===== src/rtl/seg_scan_driver.sv =====
// Time-multiplexed two-digit 7-segment scan driver with per-frame shadow capture.
// Optional yellow-light blink is compiled in with `define SEG_SCAN_BLINK_EN.
module seg_scan_driver #(
  parameter int SCAN_DIV   = 50000,
  parameter int GAP_CYCLES = 16,
  parameter int BLINK_DIV  = 25000000
) (
  input  logic       clk,
  input  logic       rst,
  input  logic       en,
  input  logic [6:0] seg_tens,
  input  logic [6:0] seg_units,
  input  logic       yellow_light,
  output logic [6:0] seg_out,
  output logic [1:0] digit_an
);

  localparam int MAX_SG  = (SCAN_DIV > GAP_CYCLES) ? SCAN_DIV : GAP_CYCLES;
  localparam int MAX_ALL = (MAX_SG > BLINK_DIV) ? MAX_SG : BLINK_DIV;
  localparam int CNT_W   = $clog2(MAX_ALL);

  localparam logic [CNT_W-1:0] SCAN_LAST = CNT_W'(SCAN_DIV - 1);
  localparam logic [CNT_W-1:0] GAP_LAST  = CNT_W'(GAP_CYCLES - 1);

  localparam logic [1:0] SHOW_T = 2'd0;
  localparam logic [1:0] GAP_T  = 2'd1;
  localparam logic [1:0] SHOW_U = 2'd2;
  localparam logic [1:0] GAP_U  = 2'd3;

  localparam logic [6:0] BLANK = 7'h7F;

  logic [1:0]       state_q, state_d;
  logic [CNT_W-1:0] cnt_q, cnt_d;
  logic [6:0]       sh_tens_q, sh_tens_d;
  logic [6:0]       sh_units_q, sh_units_d;
  logic             capture;
  logic             blink_on;

  always_comb begin
    state_d = state_q;
    cnt_d   = cnt_q + CNT_W'(1);
    capture = 1'b0;
    if (!en) begin
      // Park at the terminal gap count so re-enabling enters SHOW_T immediately.
      state_d = GAP_U;
      cnt_d   = GAP_LAST;
    end else begin
      case (state_q)
        SHOW_T: if (cnt_q == SCAN_LAST) begin state_d = GAP_T;  cnt_d = '0; end
        GAP_T:  if (cnt_q == GAP_LAST)  begin state_d = SHOW_U; cnt_d = '0; end
        SHOW_U: if (cnt_q == SCAN_LAST) begin state_d = GAP_U;  cnt_d = '0; end
        GAP_U:  if (cnt_q == GAP_LAST)  begin state_d = SHOW_T; cnt_d = '0; capture = 1'b1; end
        default: begin state_d = GAP_U; cnt_d = GAP_LAST; end
      endcase
    end
    sh_tens_d  = capture ? seg_tens  : sh_tens_q;
    sh_units_d = capture ? seg_units : sh_units_q;
  end

  always_ff @(posedge clk) begin
    if (rst) begin
      state_q    <= GAP_U;
      cnt_q      <= GAP_LAST;
      sh_tens_q  <= BLANK;
      sh_units_q <= BLANK;
    end else begin
      state_q    <= state_d;
      cnt_q      <= cnt_d;
      sh_tens_q  <= sh_tens_d;
      sh_units_q <= sh_units_d;
    end
  end

`ifdef SEG_SCAN_BLINK_EN
  localparam int BLK_W = $clog2(BLINK_DIV + 1);
  localparam logic [BLK_W-1:0] BLINK_LAST = BLK_W'(BLINK_DIV - 1);

  logic [BLK_W-1:0] blk_cnt_q, blk_cnt_d;
  logic             blk_phase_q, blk_phase_d;

  // A fresh yellow period always starts with a full on-phase.
  always_comb begin
    blk_cnt_d   = '0;
    blk_phase_d = 1'b1;
    if (yellow_light) begin
      if (blk_cnt_q == BLINK_LAST) begin
        blk_cnt_d   = '0;
        blk_phase_d = ~blk_phase_q;
      end else begin
        blk_cnt_d   = blk_cnt_q + BLK_W'(1);
        blk_phase_d = blk_phase_q;
      end
    end
  end

  always_ff @(posedge clk) begin
    if (rst) begin
      blk_cnt_q   <= '0;
      blk_phase_q <= 1'b1;
    end else begin
      blk_cnt_q   <= blk_cnt_d;
      blk_phase_q <= blk_phase_d;
    end
  end

  assign blink_on = blk_phase_q;
`else
  logic unused_yellow;
  assign unused_yellow = yellow_light;
  assign blink_on      = 1'b1;
`endif

  always_comb begin
    seg_out  = BLANK;
    digit_an = 2'b11;
    if (blink_on) begin
      case (state_q)
        SHOW_T: begin digit_an = 2'b01; seg_out = sh_tens_q;  end
        SHOW_U: begin digit_an = 2'b10; seg_out = sh_units_q; end
        default: begin digit_an = 2'b11; seg_out = BLANK; end
      endcase
    end
  end

endmodule


===== config.mk =====
export PLATFORM = asap7
export DESIGN_NAME = seg_scan_driver
export DESIGN_NICKNAME = d
export VERILOG_FILES = /design/src/rtl/seg_scan_driver.sv
export SDC_FILE = /design/constraint.sdc
export NUM_CORES = 1
export LEC_CHECK = 0
export BUFFER_PORTS_ARGS = -buffer_cell BUFx2_ASAP7_75t_R
export CAP_MARGIN = 20
export CELL_PAD_IN_SITES_DETAIL_PLACEMENT = 0
export CELL_PAD_IN_SITES_GLOBAL_PLACEMENT = 1
export CORE_ASPECT_RATIO = 0.75
export CORE_MARGIN = 1.5
export CORE_UTILIZATION = 46
export CORNER = TC
export DETAILED_ROUTE_END_ITERATION = 6
export GPL_TIMING_DRIVEN = 1
export PLACE_DENSITY_LB_ADDON = 0.1
export SLEW_MARGIN = 20
export SYNTH_ARGS = -nofsm -noshare
export SYNTH_HDL_FRONTEND = slang
export SYNTH_SLANG_ARGS = --single-unit

===== constraint.sdc =====
# times in ps, capacitances in fF
create_clock -name clk -period 390 [get_ports clk]
set_clock_uncertainty 20 [all_clocks]
set_input_delay 0 -clock clk [delete_from_list [all_inputs] [get_ports clk]]
set_output_delay 0 -clock clk [all_outputs]
set_load 2 [all_outputs]

==> results of run 1 <==
-- kinds of logic (layout without fill, tap and decap cells) --
group	count (synthesis)	after routing	synth area share, %
xor+xnor	6	6	3.30
flops	41	41	41.0
buf+inv	15	101	4.90
simple gates	115	115	35.9
compound gates	42	42	14.9
-- final cells by class --
| class | instances | area [um2] |
|---|---|---|
| clock buffers | 8 | 0.846 |
| fillers | 317 | 24.8 |
| inverters | 3 | 0.131 |
| multi-input cells | 163 | 15.8 |
| flip-flops and latches | 41 | 12.0 |
| well taps | 50 | 1.46 |
| repair buffers | 90 | 6.63 |
-- worst reg2reg max path: stages (launching register included) --
cell      delay [ps]
DFFHQNx1          74
OR4x1             56
OR3x1             41
OR5x1             40
BUFx3             44
OR2x2             42
BUFx2             19
AO21x2            23
BUFx2             19
-- sequential cells by signal, summed over array words and instances, names as in the netlist --
signal / cells
cnt_q: 25
sh_tens_q: 7
sh_units_q: 7
state_q: 2
-- worst min path at each step --
stage / from / to / slack, ps / cells after the start
floorplan: rst / sh_tens_q[2] / -14 / 1
global placement: en / cnt_q[2] / 18 / 3
detailed placement: en / cnt_q[3] / 18 / 3
CTS: en / cnt_q[3] / 0.4 / 6
global route: seg_units[1] / sh_units_q[1] / 8 / 6
finish: seg_units[1] / sh_units_q[1] / 12 / 6
-- metrics by stage --
| stage | hold WS, ps | worst slack, ps | utilization [%] |
|---|---|---|---|
| after global routing | 8.15 | 3.47 | 59.7 |
| after floorplan | -14.3 | 65.9 | - |
| after CTS | 0.436 | 16.4 | 59.6 |
| final | 12.1 | 13.6 | 59.7 |
| after detailed placement | 18.3 | 48.2 | 51.2 |
| after global placement | 18.0 | 52.1 | 51.2 |
-- power groups by stage --
stage          registers (W)  clock network (W)   logic, W
2_1_floorplan       0.000139                  0  0.0000354
3_3_place_gp        0.000141                  0  0.0000366
3_5_place_dp        0.000141                  0  0.0000372
4_1_cts             0.000135          0.0000776  0.0000486
5_1_grt             0.000135          0.0000813  0.0000511
6_report            0.000135          0.0000768  0.0000487
-- layout by cell type, fill, tap and decap left out, drive strengths merged --
master and instances:
AND2 16, AND3 14, AND4 4, AO21 23, AOI21 1, AOI22 1, BUF 98, DFFHQN 41
INV 3, NAND2 38, NAND3 1, NOR3 1, OA211 5, OAI21 12, OR2 20, OR3 10
OR4 9, OR5 2, XNOR2 2, XOR2 4
-- routing by layer --
layer,GRT usage [%],routed length [um],vias up
M7,0,0,-
M6,0,0,0
M5,1.91,17,0
M4,1.44,34,23
M3,11.1,258,100
M2,12.4,223,1158
M1,-,-,917
-- repair_timing --
item,4_1_cts,5_1_grt
hold endpoints to repair,31,1
hold buffers,59,1
setup endpoints to repair,0,0
resized for setup,0,0
==> qor.yml, run 1 <==
sta:
  rsz0062_at_grt: "no"
  fin_crit_ps: 376
  max_freq_ghz: 2.66
  hold_viol: 0
  relSlewSlack_pct: 66.5
  setup_viol: 0
  period_share_pct: 96.5
  tightestPinTransition_ps: 107
  setup_tns_ps: 0
  slew_violations: 0
floorplanning:
  die_h_um: 9.89
  start_util_pct: 47.3
  die_w_um: 12.2
  pin_count: 27
  die_area_um2: 121
  core_um2: 61.6
  rows: 25
clocking:
  clock_path_buffers: 2
  root_buffer: "BUFx2"
  cts.clk_slew.worst_paths_ps: 37
  postCtsSetupBuffers: 0
  cts_tree: "built"
  cts_htree_levels: 2
  cts_made_buffers: 5
  cts_sinks: 41
  clock_latency_ps: 54
pwr:
  clockPowerShare_pct: 29.5
  powerDensity_nw_per_um2: 7080
  p_comb_share_pct: 18.7
  p_int_w: 0.000195
  switching_share_pct: 25.2
  ir_drop_mv: 2.03
  p_leak_nw: 35.9
  design_power_total_w: 0.000261
  seqPwrFrac_pct: 51.8
  p_switching_w: 0.0000657
routing:
  drt_iter0_markers: 44
  drt_wl_total_um: 532
  drc: 0
  ant_nets: 0
  vias: 2198
  first_pass_iters: 3
  avgViaCountPerCell: 6.19
  wire_per_inst_um: 1.50
critical_path:
  path_buf_inv: 3
  cpMostUsedCell: "BUFx2"
  required_ps: 424
  path_max_fanout: 28
  start_kind: "register"
  r2r_cells: 8
  crit_cells: 8
  cp-startpoint: "cnt_q[0]"
  path_delay_family: "simple AND/OR/NAND/NOR gates"
  criticalPathCategory: "reg2reg"
  cp_slowest_cell: "DFFHQNx1"
  reg2reg_to: "sh_tens_q[0]"
  slowest_delay_ps: 74
  r2r_slack_ps: 14
  crit_chain: "OR4x1, OR3x1, OR5x1, BUFx3, OR2x2, BUFx2, AO21x2, BUFx2"
  rr_startpoint: "cnt_q[0]"
  endpoint_kind: "register"
  cp_data_arrival_time_ps: 410
  endpoint: "sh_tens_q[0]"
final_layout:
  antennaDiodeCount: 0
  area_growth_pct: 26.2
  instances_no_fill: 355
  drive_above_1_share_pct: 49.5
  nets: 322
  design_area_um2: 36.8
global_route:
  grt_pass1_vias: 2079
  grt_pass1_wl_um: 890
  grt_overflow: 0
  grt_usage_pct: 5.54
  grt_start_max_net_pins: 29
min_path:
  hp-class: "in2reg"
synth:
  syn_inst: 219
  synth-async-reset-ratio_pct: 0
  syn_area_per_cell_um2: 0.133
  syn_area_um2: 29.1
  yosys_warnings: 1
  synth.yosys.seq_area_share_pct: 41.0
  yosysUniqueCellTypes: 24
  synth.area.top_cells: "DFFHQNx1, NAND2x1, OR2x2, AO21x1, AND2x2"
  syn_nets: 237
  yosys-top-cells-count: "DFFHQNx1, NAND2x1, OR2x2"
  ys.flop_type: "DFFHQNx1"
  yosysTopAreaCell: "DFFHQNx1"
  yosysMostFrequentCell: "DFFHQNx1"
  synth_top_area_share_pct: 41.0
  synth_seq_cells: 41
outcome:
  status: "finished clean"
placed_design:
  io_buffers: 25
  dpl.hpwl_um: 369
  dpl_cell_area_um2: 31.6
  dp.cells: 287
  gp_congestion: 0.510
run:
  drv_cap: 0
No activity file was read; power rests on OpenSTA's default activity.
==> run 2: changes to the inputs <==
Settings changed: ABC_AREA from default to 1, CORE_UTILIZATION 46 to 49, CTS_BUF_LIST from default to BUFx2_ASAP7_75t_R BUFx4_ASAP7_75t_R BUFx8_ASAP7_75t_R.
==> qor.yml, run 2 <==
routing:
  wl_m2_um: 296
  dr_wl_m3_um: 287
  first_pass_iters: 2
  drt_wl_total_um: 638
  wl_m4_um: 33
  top_layer_used: "M5"
  vias: 2557
  wire_per_inst_um: 1.50
  drc: 0
  drt_iter0_markers: 26
  ant_nets: 0
  avgViaCountPerCell: 6.00
synth:
  yosys_warnings: 1
  synth_seq_cells: 41
  synth_top_area_share_pct: 32.4
  yosysTopAreaCell: "DFFHQNx1"
  yosysUniqueCellTypes: 28
  syn_nets: 303
  ys.flop_type: "DFFHQNx1"
  synth.area.top_cells: "DFFHQNx1, NAND3x1, NAND2x1, OAI21x1, NOR2x1"
  syn_area_per_cell_um2: 0.129
  syn_area_um2: 36.9
  syn_inst: 285
  yosys-top-cells-count: "DFFHQNx1, NAND2x1, INVx1"
  synth-async-reset-ratio_pct: 0
  synth.yosys.seq_area_share_pct: 32.4
sta:
  relSlewSlack_pct: 41.0
  fin_crit_ps: 343
  slew_violations: 0
  setup_tns_ps: 0
  hold_viol: 0
  period_share_pct: 87.9
  max_freq_ghz: 2.92
  final.setup.worst_slack_ps: 47.4
  rsz0062_at_grt: "no"
  tightestPinTransition_ps: 189
  setup_viol: 0
outcome:
  status: "finished clean"
floorplanning:
  die_area_um2: 137
  rows: 27
  die_w_um: 13.0
  pin_count: 27
  start_util_pct: 50.6
  die_h_um: 10.5
  core_um2: 72.8
global_route:
  grt_usage_pct: 6.10
  grt_pass1_vias: 2499
  grt_overflow: 0
  grt_start_max_net_pins: 19
  grt_pass1_wl_um: 1080
placed_design:
  dp.cells: 358
  dpl.hpwl_um: 448
  post-place-ws_ps: 83.7
  gp_congestion: 0.520
  io_buffers: 25
  dpl_cell_area_um2: 39.4
min_path:
  hp-class: "in2reg"
clocking:
  cts_tree: "built"
  cts_htree_levels: 2
  clock_path_buffers: 2
  cts.clk_slew.worst_paths_ps: 36
  cts_sinks: 41
  clock_latency_ps: 53
  cts_made_buffers: 5
  root_buffer: "BUFx2"
  postCtsSetupBuffers: 0
run:
  drv_cap: 0
critical_path:
  cpMostUsedCell: "NAND3x1"
  cp_slowest_cell: "DFFHQNx1"
  path_max_fanout: 14
  path_buf_inv: 1
  endpoint_kind: "register"
  slowest_delay_ps: 83
  cp_data_arrival_time_ps: 364
  crit_chain: "NAND2x1, NOR2x1, AND2x2, NAND3x1, OAI21x1, NAND3x1, BUFx2"
  path_delay_family: "simple AND/OR/NAND/NOR gates"
  criticalPathCategory: "reg2reg"
  start_kind: "register"
  required_ps: 411
final_layout:
  top_regs: "cnt_q: 25 flops, sh_tens_q: 7 flops, sh_units_q: 7 flops"
  instances_no_fill: 426
  mostFrequentLayoutCell: "BUFx2"
  final_core_util_pct: 61.0
  drive_above_1_share_pct: 34.7
  layout_common_cells: "BUFx2, NAND2x1, DFFHQNx1, INVx1, NAND3x1"
  largest_reg_flops: 25
  area_growth_pct: 20.6
  max_flop_register: "cnt_q"
  design_area_um2: 44.5
  antennaDiodeCount: 0
  nets: 390
  fill_cells: 394
pwr:
  p_leak_nw: 37.4
  powerDensity_nw_per_um2: 6190
  ir_drop_mv: 2.72
==> run 2: per-stage QoR <==
step                      power, W  hold slack (ps)
final                     0.000275             5.69
after global routing      0.000284             4.33
after CTS                 0.000276             3.43
after detailed placement  0.000205             12.1
after global placement    0.000204             11.7
after floorplan           0.000201            -8.13
==> run 2: worst paths after layout <==
check	from	depth (start not counted)	slack [ps]	to
setup reg to reg	cnt_q[16]	7	47	sh_tens_q[6]
hold / removal	rst	5	6	cnt_q[0]
setup / recovery	cnt_q[16]	7	47	sh_tens_q[6]
hold reg to reg	cnt_q[23]	1	32	cnt_q[23]
==> run 2: routing by layer <==
metal | track usage [%] | vias up
M1 | - | 1091
M2 | 14.9 | 1362
M3 | 11.3 | 83
M4 | 1.71 | 21
M5 | 1.81 | 0
M6 | 0 | 0
M7 | 0 | -
==> run 2: kinds of logic (layout without fill, tap and decap cells) <==
group | Yosys count | in the layout | share of synthesized area (%)
buffers and inverters | 46 | 133 | 7.52
xor gates and xnor gates | 5 | 5 | 2.18
AOI/OAI and AO/OA | 45 | 45 | 14.4
DFF | 41 | 41 | 32.4
and+or+nand+nor | 148 | 148 | 43.4
==> run 2: layout make-up <==
type / count / area, um2 / share of cell area (%)
multi-input cells: 198 / 22.1 / 49.8
repair buffers: 88 / 6.44 / 14.5
well taps: 54 / 1.57 / 3.54
inverters: 38 / 1.74 / 3.90
clock buffers: 7 / 0.612 / 1.38
flip-flops and latches: 41 / 12.0 / 26.9
==> run 2: power breakdown <==
part           switching (W)  internal, W  total (W)
combinational      0.0000457    0.0000305  0.0000762
sequential        0.00000342     0.000133   0.000137
clock              0.0000381    0.0000242  0.0000623
total              0.0000872     0.000188   0.000275
==> run 2: worst min-delay path, stage by stage <==
cell   delay (ps)
BUFx2          13
BUFx2          17
BUFx2          19
OR3x1          15
BUFx2          16
==> run 2: timing repair <==
| action | in CTS | in global routing |
|---|---|---|
| gates resized for setup | 0 | 0 |
| hold buffers | 61 | 0 |
| hold endpoints to repair | 32 | 0 |
==> run 3: changes to the inputs <==
Settings changed: REMOVE_ABC_BUFFERS from default to 1.
==> qor.yml, run 3 (synthesized netlist as in run 2, its figures left out) <==
critical_path:
  r2r_cells: 7
  cp_data_arrival_time_ps: 367
  slowest_delay_ps: 84
  r2r_slack_ps: 48
  path_max_fanout: 14
  cpMostUsedCell: "NAND3x1"
  criticalPathCategory: "reg2reg"
  required_ps: 415
  crit_chain: "NAND2x1, NOR2x1, AND2x2, NAND3x1, OAI21x1, NAND3x1, BUFx2"
  reg2reg_to: "sh_units_q[3]"
  path_delay_family: "simple AND/OR/NAND/NOR gates"
  cp_slowest_cell: "DFFHQNx1"
  start_kind: "register"
  endpoint_kind: "register"
  path_buf_inv: 1
  rr_startpoint: "cnt_q[16]"
floorplanning:
  rows: 27
  core_um2: 72.8
  die_area_um2: 137
  pin_count: 27
  die_h_um: 10.5
  start_util_pct: 50.6
  die_w_um: 13.0
routing:
  ant_nets: 0
  first_pass_iters: 2
  drt_iter0_markers: 32
  drc: 0
  wire_per_inst_um: 1.49
  vias: 2561
  drt_wl_total_um: 639
  avgViaCountPerCell: 5.98
sta:
  period_share_pct: 87.7
  setup_tns_ps: 0
  tightestPinTransition_ps: 189
  max_freq_ghz: 2.93
  fin_crit_ps: 342
  relSlewSlack_pct: 40.9
  rsz0062_at_grt: "no"
  setup_viol: 0
  hold_viol: 0
  slew_violations: 0
final_layout:
  fill_cells: 414
  nets: 391
  mostFrequentLayoutCell: "BUFx2"
  area_growth_pct: 21.2
  top_regs: "cnt_q: 25 flops, sh_tens_q: 7 flops, sh_units_q: 7 flops"
  drive_above_1_share_pct: 35.0
  layout_common_cells: "BUFx2, NAND2x1, DFFHQNx1, INVx1, NAND3x1"
  max_flop_register: "cnt_q"
  antennaDiodeCount: 0
  largest_reg_flops: 25
global_route:
  grt_overflow: 0
  grt_pass1_vias: 2424
  grt_start_max_net_pins: 19
  grt_usage_pct: 5.89
  grt_pass1_wl_um: 1050
pwr:
  ir_drop_mv: 2.84
  design_power_total_w: 0.000285
  powerDensity_nw_per_um2: 6370
  p_leak_nw: 37.7
clocking:
  clock_path_buffers: 2
  cts.clk_slew.worst_paths_ps: 40
  cts_made_buffers: 5
  clock_latency_ps: 55
  root_buffer: "BUFx2"
  cts_sinks: 41
  cts_tree: "built"
  cts_resized: 0
  cts_htree_levels: 2
  postCtsSetupBuffers: 0
placed_design:
  io_buffers: 25
  dpl.hpwl_um: 449
  gp_congestion: 0.518
min_path:
  hp-start: "en"
  hp-class: "in2reg"
  holdPathEnd: "cnt_q[0]"
  hold_depth: 6
run:
  drv_cap: 0
outcome:
  status: "finished clean"
## run 3: per-layer routing
metal | routed length [um] | vias to the layer above | global-route usage (%)
M7 | 0 | - | 0
M4 | 31 | 24 | 1.56
M6 | 0 | 0 | 0
M2 | 299 | 1377 | 14.8
M1 | - | 1094 | -
M3 | 289 | 66 | 10.7
M5 | 18 | 0 | 1.72
## run 3: repair_timing
action	in CTS	in global routing
hold buffers	60	2
endpoints found under the hold margin	32	2
setup endpoints to repair	0	0
## run 3: layout make-up
| type | instances | area (um2) | area share (%) |
|---|---|---|---|
| inverter | 38 | 1.74 | 3.88 |
| sequential | 41 | 12.0 | 26.8 |
| clock buffer | 7 | 0.714 | 1.60 |
| timing repair buffer | 89 | 6.52 | 14.6 |
| clock inverter | 1 | 0.0583 | 0.131 |
| multi-input combinational | 198 | 22.1 | 49.5 |
| tap | 54 | 1.57 | 3.52 |
## run 3: per-stage QoR
| step | cell area, um2 | std cells | setup WS (ps) | hold slack (ps) | util (%) |
|---|---|---|---|---|---|
| after floorplan | 35.8 | 277 | 105 | -7.04 | - |
| after global placement | 39.4 | 358 | 85.0 | 11.6 | 54.1 |
| after detailed placement | 39.4 | 358 | 81.4 | 12.0 | 54.1 |
| after CTS | 44.5 | 426 | 49.7 | 0.393 | 61.2 |
| after global routing | 44.7 | 428 | 36.5 | 0.313 | 61.4 |
| final | 44.7 | 428 | 48.1 | 3.41 | 61.4 |
## run 3: worst max-delay path by stage
stage	slack, ps	from	cells after the start	endpoint
floorplan	105	cnt_q[16]	6	sh_tens_q[0]
global placement	85	cnt_q[16]	6	sh_units_q[4]
detailed placement	81	cnt_q[16]	6	sh_tens_q[0]
CTS	50	cnt_q[16]	7	sh_tens_q[4]
global route	36	cnt_q[16]	7	sh_units_q[2]
finish	48	cnt_q[16]	7	sh_units_q[3]
## run 3: worst min-delay path, delay by kind of cell
| family | cells | cell delay, ps |
|---|---|---|
| buf+inv | 5 | 73 |
| simple gates | 1 | 27 |
## run 3: report_power, final
group	internal (W)	switching (W)	total, W
clock	0.0000309	0.0000412	0.0000721
combinational	0.0000305	0.0000457	0.0000762
sequential	0.000133	0.00000341	0.000136
